### src/rtl/text_console_writer.sv
// text_console_writer
// Turns a host byte stream into character/attribute writes for the dual-port
// text RAM read by the HDMI console renderer. Owns the cursor, interprets
// CR/LF/BS/FF, and scrolls by bumping the row offset the renderer applies,
// then blanking the newly exposed bottom row.
//
// Ports:
//   CLOCK_CORE    - single clock
//   RESET_N       - asynchronous active-low reset
//   CHAR_VALID    - host byte present on CHAR_DATA
//   CHAR_DATA     - character or control code
//   CHAR_READY    - byte accepted on an edge with CHAR_VALID & CHAR_READY
//   ATTR_WE       - load ATTR_DATA into the attribute register
//   ATTR_DATA     - new attribute
//   WR_EN         - one-cycle RAM write strobe
//   WR_ADDRESS    - {physical_row[5:0], col[6:0]}
//   WR_CHAR_DATA  - character written
//   WR_ATTR_DATA  - attribute written
//   ROW_OFFSET    - hardware scroll offset for the renderer, [7:6] always 0
//   CURSOR_COL    - logical cursor column
//   CURSOR_ROW    - logical cursor row (0 = top visible row)
module text_console_writer #(
  parameter int          COLS         = 80,
  parameter int          ROWS         = 30,
  parameter logic [7:0]  DEFAULT_ATTR = 8'h0F
) (
  input  logic        CLOCK_CORE,
  input  logic        RESET_N,
  input  logic        CHAR_VALID,
  input  logic [7:0]  CHAR_DATA,
  output logic        CHAR_READY,
  input  logic        ATTR_WE,
  input  logic [7:0]  ATTR_DATA,
  output logic        WR_EN,
  output logic [12:0] WR_ADDRESS,
  output logic [7:0]  WR_CHAR_DATA,
  output logic [7:0]  WR_ATTR_DATA,
  output logic [7:0]  ROW_OFFSET,
  output logic [6:0]  CURSOR_COL,
  output logic [5:0]  CURSOR_ROW
);

  localparam logic [6:0] LAST_COL = 7'(COLS - 1);
  localparam logic [5:0] LAST_ROW = 6'(ROWS - 1);

  localparam logic [7:0] CH_CR    = 8'h0D;
  localparam logic [7:0] CH_LF    = 8'h0A;
  localparam logic [7:0] CH_BS    = 8'h08;
  localparam logic [7:0] CH_FF    = 8'h0C;
  localparam logic [7:0] CH_SPACE = 8'h20;

  typedef enum logic [1:0] {
    IDLE       = 2'd0,
    SCROLL_CLR = 2'd1,
    CLS_CLR    = 2'd2
  } state_t;

  state_t      state_q, state_d;
  logic [6:0]  col_q, col_d;
  logic [5:0]  row_q, row_d;
  logic [5:0]  offset_q, offset_d;
  logic [7:0]  attr_q, attr_d;
  logic [7:0]  clr_attr_q, clr_attr_d;
  logic [6:0]  clr_col_q, clr_col_d;
  logic [5:0]  clr_row_q, clr_row_d;
  logic        wr_en_q, wr_en_d;
  logic [12:0] wr_addr_q, wr_addr_d;
  logic [7:0]  wr_char_q, wr_char_d;
  logic [7:0]  wr_attr_q, wr_attr_d;

  logic        accept;
  logic        do_newline;
  logic [5:0]  cur_phys_row;
  logic [5:0]  clr_phys_row;

  // 6-bit sums wrap naturally, giving the mod-64 logical-to-physical mapping.
  assign cur_phys_row = row_q + offset_q;
  assign clr_phys_row = clr_row_q + offset_q;

  assign accept = CHAR_VALID && CHAR_READY;

  // State and datapath registers.
  always_ff @(posedge CLOCK_CORE or negedge RESET_N) begin
    if (!RESET_N) begin
      state_q    <= IDLE;
      col_q      <= '0;
      row_q      <= '0;
      offset_q   <= '0;
      attr_q     <= DEFAULT_ATTR;
      clr_attr_q <= DEFAULT_ATTR;
      clr_col_q  <= '0;
      clr_row_q  <= '0;
      wr_en_q    <= 1'b0;
      wr_addr_q  <= '0;
      wr_char_q  <= '0;
      wr_attr_q  <= '0;
    end else begin
      state_q    <= state_d;
      col_q      <= col_d;
      row_q      <= row_d;
      offset_q   <= offset_d;
      attr_q     <= attr_d;
      clr_attr_q <= clr_attr_d;
      clr_col_q  <= clr_col_d;
      clr_row_q  <= clr_row_d;
      wr_en_q    <= wr_en_d;
      wr_addr_q  <= wr_addr_d;
      wr_char_q  <= wr_char_d;
      wr_attr_q  <= wr_attr_d;
    end
  end

  // Next-state and datapath logic.
  always_comb begin
    state_d    = state_q;
    col_d      = col_q;
    row_d      = row_q;
    offset_d   = offset_q;
    clr_attr_d = clr_attr_q;
    clr_col_d  = clr_col_q;
    clr_row_d  = clr_row_q;
    wr_en_d    = 1'b0;
    wr_addr_d  = wr_addr_q;
    wr_char_d  = wr_char_q;
    wr_attr_d  = wr_attr_q;
    do_newline = 1'b0;
    // The attribute register is updated in every state; chars and clears
    // below sample attr_q, so a coincident update only affects later bytes.
    attr_d     = ATTR_WE ? ATTR_DATA : attr_q;

    case (state_q)
      IDLE: begin
        if (accept) begin
          case (CHAR_DATA)
            CH_CR: col_d = '0;
            CH_LF: do_newline = 1'b1;
            CH_BS: begin
              if (col_q != 7'd0) col_d = col_q - 7'd1;
            end
            CH_FF: begin
              clr_attr_d = attr_q;
              clr_col_d  = '0;
              clr_row_d  = '0;
              state_d    = CLS_CLR;
            end
            default: begin
              wr_en_d   = 1'b1;
              wr_addr_d = {cur_phys_row, col_q};
              wr_char_d = CHAR_DATA;
              wr_attr_d = attr_q;
              if (col_q < LAST_COL) begin
                col_d = col_q + 7'd1;
              end else begin
                col_d      = '0;
                do_newline = 1'b1;
              end
            end
          endcase

          // At the bottom row a newline scrolls: the offset moves now so the
          // clear below already addresses the freshly exposed physical row.
          if (do_newline) begin
            if (row_q < LAST_ROW) begin
              row_d = row_q + 6'd1;
            end else begin
              offset_d   = offset_q + 6'd1;
              clr_attr_d = attr_q;
              clr_col_d  = '0;
              clr_row_d  = LAST_ROW;
              state_d    = SCROLL_CLR;
            end
          end
        end
      end

      SCROLL_CLR, CLS_CLR: begin
        wr_en_d   = 1'b1;
        wr_addr_d = {clr_phys_row, clr_col_q};
        wr_char_d = CH_SPACE;
        wr_attr_d = clr_attr_q;
        if (clr_col_q == LAST_COL) begin
          clr_col_d = '0;
          if (state_q == SCROLL_CLR) begin
            state_d = IDLE;
          end else if (clr_row_q == LAST_ROW) begin
            state_d = IDLE;
            col_d   = '0;
            row_d   = '0;
          end else begin
            clr_row_d = clr_row_q + 6'd1;
          end
        end else begin
          clr_col_d = clr_col_q + 7'd1;
        end
      end

      default: state_d = IDLE;
    endcase
  end

  // Output decode: only IDLE takes host bytes.
  always_comb begin
    CHAR_READY = (state_q == IDLE);
  end

  assign WR_EN        = wr_en_q;
  assign WR_ADDRESS   = wr_addr_q;
  assign WR_CHAR_DATA = wr_char_q;
  assign WR_ATTR_DATA = wr_attr_q;
  assign ROW_OFFSET   = {2'b00, offset_q};
  assign CURSOR_COL   = col_q;
  assign CURSOR_ROW   = row_q;

endmodule

### config.mk
export PLATFORM = ihp-sg13g2
export DESIGN_NAME = text_console_writer
export DESIGN_NICKNAME = d
export VERILOG_FILES = /design/src/rtl/text_console_writer.sv
export SDC_FILE = /design/constraint.sdc
export NUM_CORES = 1
export LEC_CHECK = 0
export BUFFER_PORTS_ARGS = -buffer_cell sg13g2_buf_1
export CORE_ASPECT_RATIO = 1.1
export CORE_MARGIN = 20
export CORE_UTILIZATION = 35
export DETAILED_ROUTE_END_ITERATION = 7
export HOLD_SLACK_MARGIN = 0.1
export PLACE_DENSITY = 0.62
export SLEW_MARGIN = 0
export SYNTH_ARGS = -nofsm -noshare
export SYNTH_HDL_FRONTEND = slang
export SYNTH_SLANG_ARGS = --single-unit
### constraint.sdc
create_clock -name CLOCK_CORE -period 3.4 [get_ports CLOCK_CORE]
set_input_delay 0.68 -clock CLOCK_CORE [delete_from_list [all_inputs] [get_ports CLOCK_CORE]]
set_output_delay 0.68 -clock CLOCK_CORE [all_outputs]
set_load 0.05 [all_outputs]
==> results.sh, run 1 <==
export IMPL_status="finished, violations left"
export IMPL_violations="max-fanout violations"
export IMPL_ys_seq_area_share_pct=45.7
export IMPL_fin_nets=628
export IMPL_max_stage_delay_ns=0.33
export IMPL_drc=0
export IMPL_ys_flop_type="dfrbpq_1"
export IMPL_avgViaCountPerCell=6.41
export IMPL_num_vias=3883
export IMPL_setup_viol=0
export IMPL_switching_share_pct=18.1
export IMPL_cpMostUsedCell="buf_1"
export IMPL_power_density_nw_per_um2=268
export IMPL_maxSlewViolCount=0
export IMPL_leakage_uw=0.931
export IMPL_fin_crit_sh_pct=62.6
export IMPL_endpoint_kind="flop"
export IMPL_switchingPower_uw=464
export IMPL_io_buffer_count=69
export IMPL_p_int_uw=2100
export IMPL_cts_resized=0
export IMPL_crit_type="reg -> reg"
export IMPL_wl_metal4_um=515
export IMPL_drt_iter0_drc=258
export IMPL_ios=72
export IMPL_areaGrowthSynthToFinish_pct=11.9
export IMPL_clk_latency_ns=0.30
export IMPL_crit_arrival_ns=2.30
export IMPL_finalInstanceArea_sq_um=9590
export IMPL_place_gp_congestion=0.502
export IMPL_ys_ff_latch=80
export IMPL_grt_max_degree=17
export IMPL_cts_hold_fix_buffers=0
export IMPL_fillers=1446
export IMPL_n_tap_cell=0
export IMPL_dieArea_sq_um=38600
export IMPL_grt_pass1_wl_mm=26.6
export IMPL_antenna_found_initial=0
export IMPL_placed_cells=589
export IMPL_crit_chain="xor2_1, buf_1, buf_1, mux2_1, a22oi_1, a21oi_1, a221oi_1, xnor2_1, o21ai_1"
export IMPL_syn_inst=526
export IMPL_wl_mm=16.8
export IMPL_yosysUniqueCellTypes=36
export IMPL_fin_cells=606
export IMPL_drv_cap=0
export IMPL_seq_power_share_pct=53.0
export IMPL_critPathLaunchType="flop"
export IMPL_cts_root_buffer="buf_8"
export IMPL_p_total_uw=2570
export IMPL_cts_tree="built"
export IMPL_chipWidth_um=189
export IMPL_floorplan_initialDensity_pct=36.3
export IMPL_vdd_drop_max_v=0.00539
export IMPL_min_period_ns=2.13
export IMPL_clockBufferDepth=2
export IMPL_placed_cell_area_sq_um=8840
export IMPL_fin_util_pct=40.6
export IMPL_n_antenna_cell=0
export IMPL_seqCellArea_sq_um=3920
export IMPL_grt_pass1_vias=3984
export IMPL_hold_viol_final=0
export IMPL_synth_area_sq_um=8570
export IMPL_synth_top_cells_by_area="dfrbpq_1 (46%), mux2_1 (8.7%), o21ai_1 (6.2%)"
export IMPL_hpwlAfterDp_mm=13.4
export IMPL_firstDrtPassIters=4
export IMPL_fmax_mhz=470
export IMPL_power_share_clock_pct=39.2
export IMPL_path_buf_inv=2
export IMPL_min_path_type="reg -> reg"
export IMPL_power_frac_comb_pct=7.7
export IMPL_wl_per_cell_um=27.8
export IMPL_worst_pin_slew_ns=0.486
export IMPL_metal2Wirelength_mm=8.82
export IMPL_fp_row_count=42
export IMPL_synth_top_cell_by_area="dfrbpq_1"
export IMPL_routed_wl_metal3_mm=7.50
export IMPL_synth_warnings=1
export IMPL_cts_setup_buffers=0
export IMPL_syn_avg_cell_area_sq_um=16.3
export IMPL_fin_tns_setup_ns=0
export IMPL_slowest_stage="xor2_1"
export IMPL_worst_ep_required_time_ns=3.57
export IMPL_synth_top_area_share_pct=45.7
export IMPL_cts_buffers=17
export IMPL_htreeDepth=4
export IMPL_clock_skew_ns=0.00753
export IMPL_coreArea_sq_um=23600
export IMPL_cts_num_sinks=80
export IMPL_clk_pin_slew_ns=0.03
export IMPL_antenna_left=0
export IMPL_cp_max_fo=7
export IMPL_grt_usage_pct=5.98
export IMPL_die_h_um=204
export IMPL_overflow=0
export IMPL_drv_fanout=1
export IMPL_multi_input_area_sq_um=3940
export IMPL_layout_drive_gt1_share_pct=5.45
export IMPL_cp_top_family="compound AO/OA/AOI/OAI gates"
export IMPL_rsz0062_at_grt="no"
export IMPL_relSlewSlack_pct=80.6
## worst paths after layout
kind | from | end | slack (ns) | cells past startpoint
setup / recovery | state_q[1]$_DFFE_PN0P_ | WR_ADDRESS[12]$_DFFE_PN0P_ | 1.27 | 9
hold / removal | WR_ADDRESS[4]$_DFFE_PN0P_ | WR_ADDRESS[4]$_DFFE_PN0P_ | 0.28 | 2
setup reg to reg | state_q[1]$_DFFE_PN0P_ | WR_ADDRESS[12]$_DFFE_PN0P_ | 1.27 | 9
hold reg to reg | WR_ADDRESS[4]$_DFFE_PN0P_ | WR_ADDRESS[4]$_DFFE_PN0P_ | 0.28 | 2
max in group asynchronous | RESET_N | clr_attr_q[3]$_DFFE_PN1P_ | 1.87 | 5
min in group asynchronous | RESET_N | offset_q[4]$_DFFE_PN0P_ | 0.66 | 1
## kinds of logic after synthesis
family	count (synthesis)	share of synthesized area, %
compound gates	129	15.1
xor+xnor	21	3.56
buf+inv	77	8.21
flops	80	45.7
mux	42	8.91
other cells	1	0.0847
simple gates	176	18.4
## stage by stage
stage / setup slack [ns] / hold WS (ns)
3_3_place_gp: 1.10 / 0.270
6_report: 1.27 / 0.283
3_5_place_dp: 1.06 / 0.274
5_1_grt: 1.09 / 0.295
4_1_cts: 1.30 / 0.286
2_1_floorplan: 1.55 / 0.291
## layer usage
layer / track usage [%] / share of wire, % / vias up
Metal1: - / - / 2029
Metal2: 15.1 / 52 / 1770
Metal3: 9.48 / 45 / 84
Metal4: 0 / 3.1 / 0
Metal5: 0 / 0 / -
## worst register-to-register path, delay by kind of cell (launching register included)
kind | cells | stage delay [ns]
xor+xnor | 2 | 0.44
buf+inv | 2 | 0.40
mux | 1 | 0.22
compound gates | 4 | 0.69
flops | 1 | 0.26
## power groups by stage
stage,registers [uW],logic (uW),clock network (uW)
after global routing,1370,218,1060
after global placement,1370,193,0
final,1360,199,1010
after floorplan,1360,144,0
after detailed placement,1370,198,0
after CTS,1360,199,1020
## state kept, by name, indices dropped and copies added (netlist names), 7 cells and up
register / count
clr_attr_q: 8
attr_q: 8
CURSOR_COL: 7
WR_ATTR_DATA: 8
WR_CHAR_DATA: 8
WR_ADDRESS: 13
clr_col_q: 7
## placed cells by master, fill, tap and decap left out, types with 18 or more instances in the layout
| master | count |
|---|---|
| inv_1 | 25 |
| nor2_1 | 29 |
| buf_1 | 113 |
| o21ai_1 | 59 |
| mux2_1 | 41 |
| nand3_1 | 18 |
| nand2_1 | 57 |
| a21oi_1 | 32 |
| dfrbpq_1 | 80 |
## layout make-up
cell class	count	share of cell area (%)
flip-flops and latches	80	40.9
tie cells	2	0.151
multi-input cells	368	41.1
repair buffers	113	8.55
inverters	26	1.49
clock buffers	17	7.81
## synthesized netlist by cell type (5+ instances only)
library cell / number
a21o_1: 13
a21oi_1: 32
a221oi_1: 6
a22oi_1: 15
and2_1: 12
buf_1: 23
buf_2: 14
buf_4: 7
buf_8: 7
dfrbpq_1: 80
inv_1: 25
mux2_1: 41
nand2_1: 57
nand2b_1: 9
nand3_1: 18
nand4_1: 5
nor2_1: 29
nor2b_1: 6
nor3_1: 13
o21ai_1: 59
xnor2_1: 16
xor2_1: 5
Power figures use the tool's default switching activity.
==> run 2: changes to the inputs <==
Clock period 3.4 ns to 2.2 ns, I/O delays scaled along.
==> run 2 against run 1 <==
Against the previous run: the run still ends with max-fanout violations unresolved; non-clock buffer count rose by 10; clock power rose by 53%; hold slack got worse by 0.012 ns; fmax rose by 15%; sequential power rose by 55%; design area rose by 0.81%; first-iteration DRC count fell by 20%; combinational power rose by 55%; flip-flop and latch count did not move; critical endpoint unchanged; largest cell class unchanged.
==> results.sh, run 2 (synthesized netlist as in run 1, its figures left out) <==
export IMPL_routed_top_layer="Metal4"
export IMPL_dieArea_sq_um=38600
export IMPL_chipWidth_um=189
export IMPL_cp_top_family="XOR/XNOR gates"
export IMPL_worst_pin_slew_ns=0.323
export IMPL_fmax_mhz=542
export IMPL_areaGrowthSynthToFinish_pct=12.8
export IMPL_final_cell_mix="buf_1 (120), dfrbpq_1 (80), o21ai_1 (59)"
export IMPL_grt_pass1_wl_mm=26.7
export IMPL_cts_root_buffer="buf_8"
export IMPL_n_tap_cell=0
export IMPL_ios=72
export IMPL_fp_row_count=42
export IMPL_fin_nets=638
export IMPL_wl_mm=16.9
export IMPL_cpMostUsedCell="a221oi_1"
export IMPL_power_share_clock_pct=39.1
export IMPL_crit_type="reg -> reg"
export IMPL_grt_pass1_vias=4026
export IMPL_drv_fanout=1
export IMPL_clock_skew_ns=0.0102
export IMPL_leakage_uw=0.923
export IMPL_min_period_ns=1.85
export IMPL_io_buffer_count=69
export IMPL_seq_power_share_pct=53.2
export IMPL_final_common_cell="buf_1"
export IMPL_fin_crit_sh_pct=83.9
export IMPL_maxSlewViolCount=0
export IMPL_overflow=0
export IMPL_layout_drive_gt1_share_pct=5.84
export IMPL_coreArea_sq_um=23600
export IMPL_drt_iter0_drc=207
export IMPL_die_h_um=204
export IMPL_switchingPower_uw=715
export IMPL_cts_num_sinks=80
export IMPL_cp_max_fo=7
export IMPL_wl_per_cell_um=27.4
export IMPL_min_path_type="in -> reg"
export IMPL_p_int_uw=3250
export IMPL_power_frac_comb_pct=7.8
export IMPL_placed_cells=599
export IMPL_cts_buffers=17
export IMPL_power_density_nw_per_um2=410
export IMPL_worst_ep_required_time_ns=2.37
export IMPL_routed_wl_metal3_mm=7.71
export IMPL_critPathLaunchType="flop"
export IMPL_metal2Wirelength_mm=8.79
export IMPL_fin_cells=616
export IMPL_clk_latency_ns=0.30
export IMPL_hold_viol_final=0
export IMPL_path_buf_inv=1
export IMPL_cts_setup_buffers=0
export IMPL_wl_metal4_um=409
export IMPL_antenna_found_initial=0
export IMPL_avgViaCountPerCell=6.47
export IMPL_fillers=1472
export IMPL_fin_tns_setup_ns=0
export IMPL_antenna_left=0
export IMPL_num_vias=3987
export IMPL_clockBufferDepth=2
export IMPL_crit_chain="xor2_1, buf_1, mux2_2, nor4_1, a221oi_1, a221oi_1, xnor2_1, o21ai_1"
export IMPL_slowest_stage="xor2_1"
export IMPL_r2r_slack_ns=0.35
export IMPL_relSlewSlack_pct=87.1
export IMPL_setup_viol=0
export IMPL_endpoint_kind="flop"
export IMPL_largest_reg_flops=13
export IMPL_status="finished, violations left"
export IMPL_clk_pin_slew_ns=0.03
export IMPL_crit_arrival_ns=2.02
export IMPL_drc=0
export IMPL_vdd_drop_max_v=0.00734
export IMPL_n_antenna_cell=0
export IMPL_place_gp_congestion=0.513
export IMPL_hpwlAfterDp_mm=13.3
export IMPL_floorplan_initialDensity_pct=36.3
export IMPL_cts_tree="built"
export IMPL_violations="max-fanout violations"
export IMPL_max_stage_delay_ns=0.33
export IMPL_cts_hold_fix_buffers=0
export IMPL_drv_cap=0
export IMPL_grt_usage_pct=6.01
export IMPL_rsz0062_at_grt="no"
export IMPL_grt_max_degree=17
export IMPL_firstDrtPassIters=4
export IMPL_htreeDepth=4
export IMPL_cts_resized=0
export IMPL_switching_share_pct=18.0
==> run 2: metrics by stage <==
step           area (sq um)  setup slack [ns]  hold WS [ns]  util (%)  total power, uW
2_1_floorplan          8580             0.585         0.291         -             2330
3_3_place_gp           8920             0.345         0.272      37.7             2420
3_5_place_dp           8920             0.286         0.279      37.7             2430
4_1_cts                9670             0.382         0.252      40.9             3990
5_1_grt                9670             0.249         0.248      40.9             4090
6_report               9670             0.354         0.272      40.9             3960
==> run 2: final timing paths <==
kind / start / cells after the start / endpoint
hold / removal: ATTR_DATA[3] / 2 / attr_q[3]$_DFFE_PN1P_
setup / recovery: state_q[1]$_DFFE_PN0P_ / 8 / WR_ADDRESS[12]$_DFFE_PN0P_
hold reg to reg: WR_ADDRESS[10]$_DFFE_PN0P_ / 2 / WR_ADDRESS[10]$_DFFE_PN0P_
setup reg to reg: state_q[1]$_DFFE_PN0P_ / 8 / WR_ADDRESS[12]$_DFFE_PN0P_
max in group asynchronous: RESET_N / 3 / WR_ADDRESS[5]$_DFFE_PN0P_
min in group asynchronous: RESET_N / 1 / offset_q[4]$_DFFE_PN0P_
==> run 2: power by group through the flow <==
stage               combinational [uW]  clock (uW)  sequential, uW
detailed placement                 306           0            2120
finish                             308        1550            2110
CTS                                308        1580            2110
global route                       340        1630            2110
floorplan                          223           0            2110
global placement                   302           0            2120
==> run 2: final cells by class <==
type / instances / area [sq um] / area share (%)
tie: 2 / 14.5 / 0.150
clock buffer: 17 / 749 / 7.75
sequential: 80 / 3920 / 40.5
timing repair buffer: 123 / 898 / 9.29
inverter: 26 / 143 / 1.48
multi-input combinational: 368 / 3940 / 40.8
==> run 2: routing by layer <==
metal / GRT usage, % / vias up
Metal1: - / 2051
Metal2: 15.0 / 1841
Metal3: 9.55 / 95
Metal4: 0.161 / 0
Metal5: 0 / -
